**src/rtl/branch_seq.sv**
```systemverilog
// Control-step sequencer for the Mini SRC conditional branch (T3..T6).
// Drives CON FF evaluation, latches the branch decision and conditionally loads PC.
module branch_seq #(
   parameter logic [4:0] OPC_BR = 5'b10010,
   parameter int         CNT_W  = 16
) (
   input  logic             clock,
   input  logic             clear,
   input  logic             start,
   input  logic [31:0]      ir,
   input  logic             hold,
   input  logic             branch,
   output logic             busy,
   output logic             done,
   output logic             err,
   output logic             Gra,
   output logic             Rout,
   output logic             CONin,
   output logic             PCout,
   output logic             Yin,
   output logic             Cout,
   output logic             alu_add,
   output logic             Zin,
   output logic             Zlowout,
   output logic             PCin,
   output logic             taken,
   output logic [CNT_W-1:0] taken_count
);

   typedef enum logic [2:0] {
      S_IDLE = 3'd0,
      S_T3   = 3'd1,
      S_T4   = 3'd2,
      S_T5   = 3'd3,
      S_T6   = 3'd4
   } state_t;

   state_t             state_q, state_d;
   logic               taken_q, taken_d;
   logic [CNT_W-1:0]   cnt_q, cnt_d;
   logic               err_q;
   logic               is_br;
   logic               bad_start;
   logic               unused_ir;

   // Only the opcode is decoded here; the condition field goes straight to the CON FF.
   assign is_br     = (ir[31:27] == OPC_BR);
   assign unused_ir = ^ir[26:0];
   assign bad_start = (state_q == S_IDLE) && start && !is_br;

   always_comb begin
      state_d = state_q;
      taken_d = taken_q;
      cnt_d   = cnt_q;
      unique case (state_q)
         S_IDLE: if (start && is_br) state_d = S_T3;
         S_T3:   if (!hold) state_d = S_T4;
         S_T4: begin
            if (!hold) begin
               state_d = S_T5;
               taken_d = branch;
            end
         end
         S_T5:   if (!hold) state_d = S_T6;
         S_T6: begin
            if (!hold) begin
               state_d = S_IDLE;
               if (taken_q) cnt_d = cnt_q + CNT_W'(1);
            end
         end
         default: state_d = S_IDLE;
      endcase
      if (clear) begin
         state_d = S_IDLE;
         taken_d = 1'b0;
         cnt_d   = '0;
      end
   end

   always_ff @(posedge clock) begin
      if (clear) begin
         state_q <= S_IDLE;
         taken_q <= 1'b0;
         cnt_q   <= '0;
         err_q   <= 1'b0;
      end else begin
         state_q <= state_d;
         taken_q <= taken_d;
         cnt_q   <= cnt_d;
         err_q   <= bad_start;
      end
   end

   // Strobes are registered from the next state, so they line up with state_q
   // and a clear forces them low from the following cycle.
   always_ff @(posedge clock) begin
      busy    <= (state_d != S_IDLE);
      Gra     <= (state_d == S_T3);
      Rout    <= (state_d == S_T3);
      CONin   <= (state_d == S_T3);
      PCout   <= (state_d == S_T4);
      Yin     <= (state_d == S_T4);
      Cout    <= (state_d == S_T5);
      alu_add <= (state_d == S_T5);
      Zin     <= (state_d == S_T5);
      done    <= (state_d == S_T6);
      Zlowout <= (state_d == S_T6) && taken_d;
      PCin    <= (state_d == S_T6) && taken_d;
   end

   assign err         = err_q;
   assign taken       = taken_q;
   assign taken_count = cnt_q;

endmodule

```
**config.mk**
```make
export PLATFORM = asap7
export DESIGN_NAME = branch_seq
export DESIGN_NICKNAME = d
export VERILOG_FILES = /design/src/rtl/branch_seq.sv
export SDC_FILE = /design/constraint.sdc
export NUM_CORES = 1
export LEC_CHECK = 0
export ABC_CLOCK_PERIOD_IN_PS = 614
export BUFFER_PORTS_ARGS = -buffer_cell BUFx2_ASAP7_75t_R
export CAP_MARGIN = 20
export CORE_MARGIN = 1.5
export CORE_UTILIZATION = 52
export CORNER = TC
export CTS_BUF_LIST = BUFx4_ASAP7_75t_R BUFx8_ASAP7_75t_R BUFx16f_ASAP7_75t_R
export DETAILED_ROUTE_END_ITERATION = 16
export PLACE_DENSITY = 0.89
export SYNTH_ARGS = -nofsm -noshare
export SYNTH_HDL_FRONTEND = slang
export SYNTH_SLANG_ARGS = --single-unit
export TNS_END_PERCENT = 10
```
**constraint.sdc**
```tcl
# times in ps, capacitances in fF
create_clock -name clock -period 614 [get_ports clock]
set_clock_uncertainty 20 [all_clocks]
set_input_delay 153.5 -clock clock [delete_from_list [all_inputs] [get_ports clock]]
set_output_delay 153.5 -clock clock [all_outputs]
set_load 0.5 [all_outputs]
```
== Word level (Yosys, flattened, before mapping) ==
Cells that the tools add are included.

* Register bits: 27
* Input bits: 37
* Word-level logic and storage cells: 39
* Output and inout bits: 30

* $add $sub $neg: 1
* Reduce and logical (&&, ||, !) cells: 8
* Equal/unequal tests: 9
* Bitwise gates (word level): 1
* Muxes and demuxes: 10

{| class="wikitable"
|+ Operator list
! operator !! count
|-
| 3-bit two-way mux || 6
|-
| 16-bit by 1-bit adder with 16-bit output, second input constant || 1
|-
| 3-bit case mux with 5 select lines || 1
|-
| 3-bit by 2-bit equality test with 1-bit output, second input constant || 4
|-
| 3-bit by 1-bit equality test with 1-bit output, second input constant || 2
|-
| 3-bit equality test, second input constant || 2
|-
| 5-bit equality test, second input constant || 1
|-
| 1-bit logical AND || 4
|-
| 3-bit logical NOT || 1
|-
| 1-bit two-way mux || 3
|-
| 3-bit AND reduction || 1
|-
| 3-bit nonzero test || 1
|-
| 1-bit logical NOT || 1
|-
| 1-bit NOT || 1
|}

== Longest topological paths before layout ==
Gate-level depths: netlist (run 1).

* Depth in word-level cells: 7
* Mapped depth: 6
* Mapped depth without buffers: 5

== Worst setup path before layout (run 1) ==
No wires, ideal clock.

* Kind: input-to-reg
* Start: input port hold
* End: register cnt_q[8] (netlist: taken_count[8])
* Stages on the path: 5
* Required time: 572.6 ps
* Setup slack: 273.3 ps
* Arrival: 299.3 ps
* Library setup time: 21.4 ps
* Cells stage by stage: OR4x1 -> OR4x1 -> BUFx6f -> OR3x1 -> AOI21x1

* Word-level cells in the longest chain between the ends: 2

{| class="wikitable"
|+ RTL lines
! what !! line !! source
|-
| start, declared || 11 || <nowiki>input logic hold,</nowiki>
|-
| 1-bit NOT (no line) || -- ||
|-
| 3-bit AND reduction (no line) || -- ||
|-
| end signal, assigned || 89 || <nowiki>cnt_q <= cnt_d;</nowiki>
|-
| end, declared || 40 || <nowiki>logic [CNT_W-1:0] cnt_q, cnt_d;</nowiki>
|}

No other way between the ends.
A chain may end at the register's enable or synchronous reset.

== Final worst setup path (run 1) ==
* Start: register cnt_q[4] (netlist: taken_count[4])
* End: output port taken_count[4]

{| class="wikitable"
|+ RTL lines
! what !! line !! source
|-
| end, declared || 27 || <nowiki>output logic [CNT_W-1:0] taken_count</nowiki>
|}

No word-level cell between the ends.

==> results of run 1 <==
==> cells by family after synthesis <==
logic type | Yosys count | synth area share [%]
simple gates | 57 | 28.24
buf+inv | 45 | 12.90
flops | 27 | 41.22
compound gates | 20 | 13.36
xor+xnor | 5 | 4.275
==> layout make-up <==
type,instances,area (µm²)
Clock buffer,4,0.4082
Fill cell,208,13.24
Inverter,34,1.516
Multi-Input combinational cell,82,8.763
Sequential cell,27,7.873
Tap cell,44,1.283
Timing Repair Buffer,39,2.843
==> path summary, 6_finish.rpt <==
path,from,cells past startpoint,slack [ps],endpoint
worst max-delay path,taken_count[4]$_SDFFE_PP0P_,2,266,taken_count[4]
worst min-delay path,taken_count[10]$_SDFFE_PP0P_,1,41,taken_count[10]$_SDFFE_PP0P_
worst max register to register,state_q[2]$_SDFF_PP0_,4,327,taken_count[15]$_SDFFE_PP0P_
worst min register to register,taken_count[10]$_SDFFE_PP0P_,1,41,taken_count[10]$_SDFFE_PP0P_
==> state kept, by name (all words and copies together), names as in the netlist <==
signal / cells
taken_count: 16
busy: 1
done: 1
Zin: 1
state_q: 3
PCin: 1
Yin: 1
CONin: 1
err: 1
taken: 1
==> critical path: cells and delay by family, from the launching register on <==
family | cells | cell delay, ps
flip-flops | 1 | 70
buffers and inverters | 2 | 49
==> stage by stage <==
step	hold slack (ps)	worst slack [ps]
finish	41.45	266.3
global route	44.42	260.4
CTS	41.92	266.5
detailed placement	42.17	227.8
global placement	41.66	229.6
floorplan	39.11	273.3
==> cell usage in the layout, fill, tap and decap left out, drive strengths merged, types with 2 or more instances in the layout <==
cell type,netlist,layout
OR4,10,10
DFFHQN,27,27
OR2,3,3
XNOR2,5,5
AND2,9,9
AND5,2,2
BUF,11,43
NAND2,5,5
AND4,3,3
AND3,8,8
INV,34,34
OR3,11,11
AOI221,2,2
OAI21,6,6
AOI21,6,6
OA211,2,2
OR5,5,5
==> metal layers <==
metal	up-vias	part of all wire, %	GRT usage [%]
M7	-	0	0
M1	574	-	-
M3	90	50	11.74
M5	0	7.4	2.564
M2	673	34	10.53
M6	0	0	0
M4	28	9.1	1.747
==> power by group through the flow <==
stage / logic, W / clock network [W] / registers (W)
global placement: 0.00000404 / 0 / 0.0000546
floorplan: 0.00000257 / 0 / 0.0000545
global route: 0.00000434 / 0.0000281 / 0.0000523
detailed placement: 0.00000411 / 0 / 0.0000546
CTS: 0.00000413 / 0.0000267 / 0.0000523
finish: 0.00000409 / 0.0000266 / 0.0000523
==> impl_metrics.ini, run 1 <==
[drt]
ant_nets = 0
wl_um = 352
wl_m2_um = 118
drt-wirelength-per-cell_um = 1.530
drc = 0
route.m3.wl_um = 175
vias = 1365
first_iter_violations = 25
wl_m4_um = 32
dr.pass1.iters = 4
vias_per_cell = 5.935

[yosys]
synth_common_cells = INVx1 (32), DFFHQNx1 (27), OR3x1 (11)
synthDistinctLibCells = 26
yosysTopAreaCell = DFFHQNx1
synth_ff_type = DFFHQNx1
yosysWarnings = 1
synth.area.top_cells = DFFHQNx1 (41%), INVx1 (7.3%), OR3x1 (5.0%)
syn_inst = 154
synth-seq-cells = 27
async_reset_ff_share_pct = 0
syn_area_per_cell_um2 = 0.1240
syn_area_um2 = 19.10
syn-num-nets = 191
synth.most_common_cell = INVx1
yosysSeqAreaShare_pct = 41.22
netlist.area_leader.share_pct = 41.22

[final_layout]
fin_cells = 230
final_area_um2 = 22.69
syn_to_final_growth_pct = 18.78
antenna_cells = 0
utilization_pct = 63.15
num-nets-final = 224
layout-drive-gt1-share_pct = 34.95

[floorplan]
row_count = 22
core_region_area_um2 = 35.93
start_util_pct = 53.17
die_y_um = 9.060
die_w_um = 9.060
io_pins = 67
die_area_um2 = 82.08

[place]
place_congestion = 0.4877
io_buffers = 39
dp_hpwl_um = 288.4
dpl-instance-area_um2 = 22.28
placedCellCount = 226

[timing]
layout_min_cycle_time_ps = 347.7
fin_setup_tns_ps = 0
fmax_mhz = 2876
hold_viol = 0
grt_setup_unrepaired = false
tightestPinTransition_ps = 87.54
final-setup-viol-count = 0
drv_slew = 0
fin_crit_sh_pct = 56.63
slew_headroom_pct = 72.65

[cts]
cts_tree = built
cts_sinks = 27
cts_made_buffers = 3
insertion_delay_ps = 54
htree_levels = 1
clk_pin_slew_ps = 27
cts_hold_buf = 0
ctsRootBufferMaster = BUFx4
cts_max_path_buffers = 2
cts-resized-gates = 0
cts_setup_buffers = 0

[critical_path]
end_kind = output port
cp_slowest_cell = DFFHQNx1
critical_path_class = flip-flop to output port
slowest_delay_ps = 70
cp_max_fo = 5
worst_ep_arrival_time_ps = 174
crit_required_ps = 441
cp-start-kind = flip-flop
crit_chain = INVx1 -> BUFx2

[power]
seqPwrFrac_pct = 63.0
p_sw_share_pct = 20.79
comb_power_share_pct = 4.9
ir_worst_vdd_mv = 1.419
p_leak_nw = 21.28
power.total_w = 0.00008294
powerDensity_nw_per_um2 = 3656
pwr-share-clk_pct = 32.0
p_int_w = 0.00006567
p_sw_w = 0.00001724

[global_route]
grt_pass1_vias = 1354
grt_max_degree = 15
track_usage_pct = 5.481
grt_pass1_wl_um = 579
gr-total-overflow = 0

[run_status]
status = completed

[job]
cap_violations = 0

[min_path]
min_path_type = flip-flop to flip-flop
Power figures use the tool's default switching activity.
==> inputs of run 2 (changes only) <==
--- a/config.mk
+++ b/config.mk
@@ -5,15 +5,15 @@
 export SDC_FILE = /design/constraint.sdc
 export NUM_CORES = 1
 export LEC_CHECK = 0
-export ABC_CLOCK_PERIOD_IN_PS = 614
+export ABC_CLOCK_PERIOD_IN_PS = 320
 export BUFFER_PORTS_ARGS = -buffer_cell BUFx2_ASAP7_75t_R
 export CAP_MARGIN = 20
 export CORE_MARGIN = 1.5
-export CORE_UTILIZATION = 52
+export CORE_UTILIZATION = 48
 export CORNER = TC
 export CTS_BUF_LIST = BUFx4_ASAP7_75t_R BUFx8_ASAP7_75t_R BUFx16f_ASAP7_75t_R
 export DETAILED_ROUTE_END_ITERATION = 16
-export PLACE_DENSITY = 0.89
+export PLACE_DENSITY = 0.84
 export SYNTH_ARGS = -nofsm -noshare
 export SYNTH_HDL_FRONTEND = slang
 export SYNTH_SLANG_ARGS = --single-unit
==> constraint.sdc (replaced) <==
# times in ps, capacitances in fF
create_clock -name clock -period 320 [get_ports clock]
set_clock_uncertainty 20 [all_clocks]
set_input_delay 80 -clock clock [delete_from_list [all_inputs] [get_ports clock]]
set_output_delay 80 -clock clock [all_outputs]
set_load 0.5 [all_outputs]
==> run 2 against run 1 <==
Effect of this change: die area grew 5.5%; core utilization shrank 1.7 points; routed wire length shrank 0.57%; register-to-register slack lost 280 ps; combinational power grew 98%; clock-buffer cell count is the same; critical path type is now flip-flop to flip-flop.
==> impl_metrics.ini, run 2 (synthesis results as in run 1) <==
[run_status]
status = completed

[floorplan]
row_count = 22
die_y_um = 9.308
die_area_um2 = 86.64
core_region_area_um2 = 37.21
start_util_pct = 51.33
io_pins = 67
die_w_um = 9.308

[critical_path]
cp_slowest_cell = DFFHQNx1
critical_path_class = flip-flop to flip-flop
crit_chain = OR4x1 -> OR4x1 -> OR3x1 -> AOI21x1
cp_max_fo = 8
crit_required_ps = 341
cpMostUsedCell = OR4x1
slowest_delay_ps = 71
worst_ep_arrival_time_ps = 295
end_kind = flip-flop
cp-start-kind = flip-flop

[cts]
cts_tree = built
cts_made_buffers = 3
cts_setup_buffers = 0
insertion_delay_ps = 55
ctsRootBufferMaster = BUFx4
cts_max_path_buffers = 2
htree_levels = 1
cts-resized-gates = 0
clk_pin_slew_ps = 29
cts_sinks = 27
cts_hold_buf = 0

[timing]
layout_min_cycle_time_ps = 273.9
drv_slew = 0
hold_viol = 0
tightestPinTransition_ps = 79.76
fmax_mhz = 3651
slew_headroom_pct = 75.08
final-setup-viol-count = 0
fin_setup_tns_ps = 0
grt_setup_unrepaired = false
holdWs_ps = 20.72
fin_crit_sh_pct = 85.60

[drt]
wl_um = 350
drc = 0
vias_per_cell = 6.043
dr.pass1.iters = 2
ant_nets = 0
first_iter_violations = 37
vias = 1402
drt-wirelength-per-cell_um = 1.509

[place]
place_congestion = 0.4707
io_buffers = 39
dp_hpwl_um = 293.9
placedCellCount = 228

[power]
p_leak_nw = 21.59
ir_worst_vdd_mv = 2.852
powerDensity_nw_per_um2 = 7001

[final_layout]
utilization_pct = 61.44
num-nets-final = 226
antenna_cells = 0
seqCellArea_um2 = 7.873
syn_to_final_growth_pct = 19.69
fin_cells = 232
layout_common_cells = BUFx2 (39), INVx1 (32), DFFHQNx1 (27), OR3x1 (11)
largest_reg_flops = 16
final_common_cell = BUFx2
multi_input_area_um2 = 8.763
fillerInstances = 212
layout-drive-gt1-share_pct = 35.64

[job]
cap_violations = 0

[global_route]
grt_max_degree = 15
grt_pass1_vias = 1358
track_usage_pct = 5.066
grt_pass1_wl_um = 585
gr-total-overflow = 0

[min_path]
min_path_type = input pin to flip-flop
==> run 2: routing by layer <==
metal  GRT usage [%]  routed length (µm)  vias to the layer above
M7                 0                   0                        -
M6                 0                   0                        0
M5             2.943                  29                        0
M4             1.304                  22                       35
M3             10.28                 172                       85
M2             10.15                 126                      704
M1                 -                   -                      578
==> run 2: path summary, 6_finish.rpt <==
path	slack, ps	start	cells past startpoint	endpoint
setup reg to reg	46	taken_count[5]$_SDFFE_PP0P_	4	taken_count[8]$_SDFFE_PP0P_
setup / recovery	46	taken_count[5]$_SDFFE_PP0P_	4	taken_count[8]$_SDFFE_PP0P_
hold / removal	21	start	2	err$_SDFF_PP0_
hold reg to reg	42	taken_count[10]$_SDFFE_PP0P_	1	taken_count[10]$_SDFFE_PP0P_
==> run 2: final cells by class <==
class                      count  area share, %
inverter                      34          6.633
sequential                    27          34.44
clock buffer                   4          1.786
tap                           44          5.612
multi-input combinational     82          38.33
timing repair buffer          41          13.20
==> run 2: worst max-delay path: cells and delay by family (launching register included) <==
kind / cells / cell delay (ps)
flops: 1 / 71
compound gates: 1 / 13
simple gates: 3 / 154
==> run 2: stage by stage <==
step | setup WS [ps] | area, µm² | power, W
after floorplan | 52.77 | 19.10 | 0.0001096
after global placement | 9.464 | 22.45 | 0.0001127
after detailed placement | 8.550 | 22.45 | 0.0001129
after CTS | 45.90 | 22.86 | 0.0001603
after global routing | 39.56 | 22.86 | 0.0001629
final | 46.07 | 22.86 | 0.0001601
==> run 2: power breakdown <==
| group | internal, W | leakage [nW] | switching (W) | total [W] |
|---|---|---|---|---|
| clock network | 0.0000227 | 0.477 | 0.0000290 | 0.0000516 |
| registers | 0.0000999 | 5.91 | 0.000000383 | 0.000100 |
| logic | 0.00000367 | 15.2 | 0.00000442 | 0.00000811 |
| total | 0.000126 | 21.6 | 0.0000338 | 0.000160 |
==> inputs of run 3 (changes only) <==
--- a/config.mk
+++ b/config.mk
@@ -13,6 +13,7 @@
 export CORNER = TC
 export CTS_BUF_LIST = BUFx4_ASAP7_75t_R BUFx8_ASAP7_75t_R BUFx16f_ASAP7_75t_R
 export DETAILED_ROUTE_END_ITERATION = 16
+export GPL_TIMING_DRIVEN = 0
 export PLACE_DENSITY = 0.84
 export SYNTH_ARGS = -nofsm -noshare
 export SYNTH_HDL_FRONTEND = slang
==> run 3 against run 2 <==
Effect of this change: clock-buffer cell count did not move; maximum frequency fell by 0.69%; total power rose by 12%; non-clock buffer count increased by 8; largest cell class unchanged; worst hold slack got worse by 3.4 ps.
==> impl_metrics.ini, run 3 (synthesis results as in run 1) <==
[run_status]
status = completed

[critical_path]
cp_max_fo = 5
cp_slowest_cell = DFFHQNx1
r2r_cells = 4
critical_path_class = flip-flop to output port
crit_family = flip-flops
end_kind = output port
crit_chain = INVx1 -> BUFx2
path_depth = 2
worst_ep_arrival_time_ps = 176
cp-start-kind = flip-flop
path_buf_inv = 2
slowest_delay_ps = 70
crit_required_ps = 220

[timing]
final-setup-viol-count = 0
drv_slew = 0
fin_crit_sh_pct = 86.20
tightestPinTransition_ps = 59.74
grt_setup_unrepaired = false
layout_min_cycle_time_ps = 275.8
setup_ws_ps = 44.18
slew_headroom_pct = 81.33
fin_setup_tns_ps = 0
hold_viol = 0
fmax_mhz = 3625

[drt]
wl_m4_um = 21
dr.pass1.iters = 2
vias = 1477
wl_um = 352
route.m3.wl_um = 169
drc = 0
wl_m2_um = 132
first_iter_violations = 33
drt-wirelength-per-cell_um = 1.467
ant_nets = 0
vias_per_cell = 6.154

[cts]
cts_sinks = 27
htree_levels = 1
cts_max_path_buffers = 2
ctsRootBufferMaster = BUFx4
cts_tree = built
cts_hold_buf = 0
clk_pin_slew_ps = 30
cts-resized-gates = 0
insertion_delay_ps = 56
cts_setup_buffers = 0
cts_made_buffers = 3

[global_route]
gr-total-overflow = 0
track_usage_pct = 4.854
grt_pass1_wl_um = 560
grt_pass1_vias = 1358
grt_max_degree = 17

[final_layout]
num-nets-final = 234
syn_to_final_growth_pct = 24.50
final_common_cell = BUFx2
layout_common_cells = BUFx2 (47), INVx1 (32), DFFHQNx1 (27), OR3x1 (11)
largest_reg_flops = 16
antenna_cells = 0
utilization_pct = 63.91
fin_cells = 240
layout-drive-gt1-share_pct = 38.27

[job]
cap_violations = 0

[floorplan]
core_region_area_um2 = 37.21
die_w_um = 9.308
die_area_um2 = 86.64
start_util_pct = 51.33
io_pins = 67
row_count = 22
die_y_um = 9.308

[power]
power.total_w = 0.0001788
p_leak_nw = 23.50
powerDensity_nw_per_um2 = 7519
ir_worst_vdd_mv = 2.443

[place]
placedCellCount = 236
dp_hpwl_um = 291.4
place_congestion = 0.4726
io_buffers = 38
place_ws_ps = 21.83

[min_path]
hold_depth = 2
min_path_type = input pin to flip-flop
[run 3: stage by stage]
step | instance area, µm² | hold WS, ps
2_1_floorplan | 19.10 | 39.11
3_3_place_gp | 23.15 | 41.71
3_5_place_dp | 23.15 | 44.73
4_1_cts | 23.78 | 17.42
5_1_grt | 23.78 | 16.20
6_report | 23.78 | 17.29
[run 3: path summary, 6_finish.rpt]
kind / start / endpoint / slack [ps]
worst max register to register: taken_count[7]$_SDFFE_PP0P_ / taken_count[15]$_SDFFE_PP0P_ / 48
worst min register to register: taken_count[10]$_SDFFE_PP0P_ / taken_count[10]$_SDFFE_PP0P_ / 44
worst max-delay path: taken_count[4]$_SDFFE_PP0P_ / taken_count[4] / 44
worst min-delay path: start / err$_SDFF_PP0_ / 17
[run 3: layout make-up]
class / instances / area (µm²)
inverter: 34 / 1.516
sequential: 27 / 7.873
timing repair buffer: 38 / 2.770
multi-input combinational: 82 / 8.763
tap: 44 / 1.283
fill: 196 / 13.43
clock buffer: 4 / 0.6269
buffer: 11 / 0.9477
[run 3: report_power, final]
part	switching (W)	total (W)	internal [W]
Clock	0.0000321	0.0000703	0.0000382
Sequential	0.000000371	0.000100	0.0000999
Combinational	0.00000450	0.00000829	0.00000378
[run 3: per-layer routing]
layer,vias to the layer above,part of all wire [%],GRT usage [%]
M7,-,0,0
M6,0,0,0
M5,0,8.2,3.087
M4,36,6.0,1.071
M3,84,48,9.953
M2,763,38,9.530
M1,594,-,-
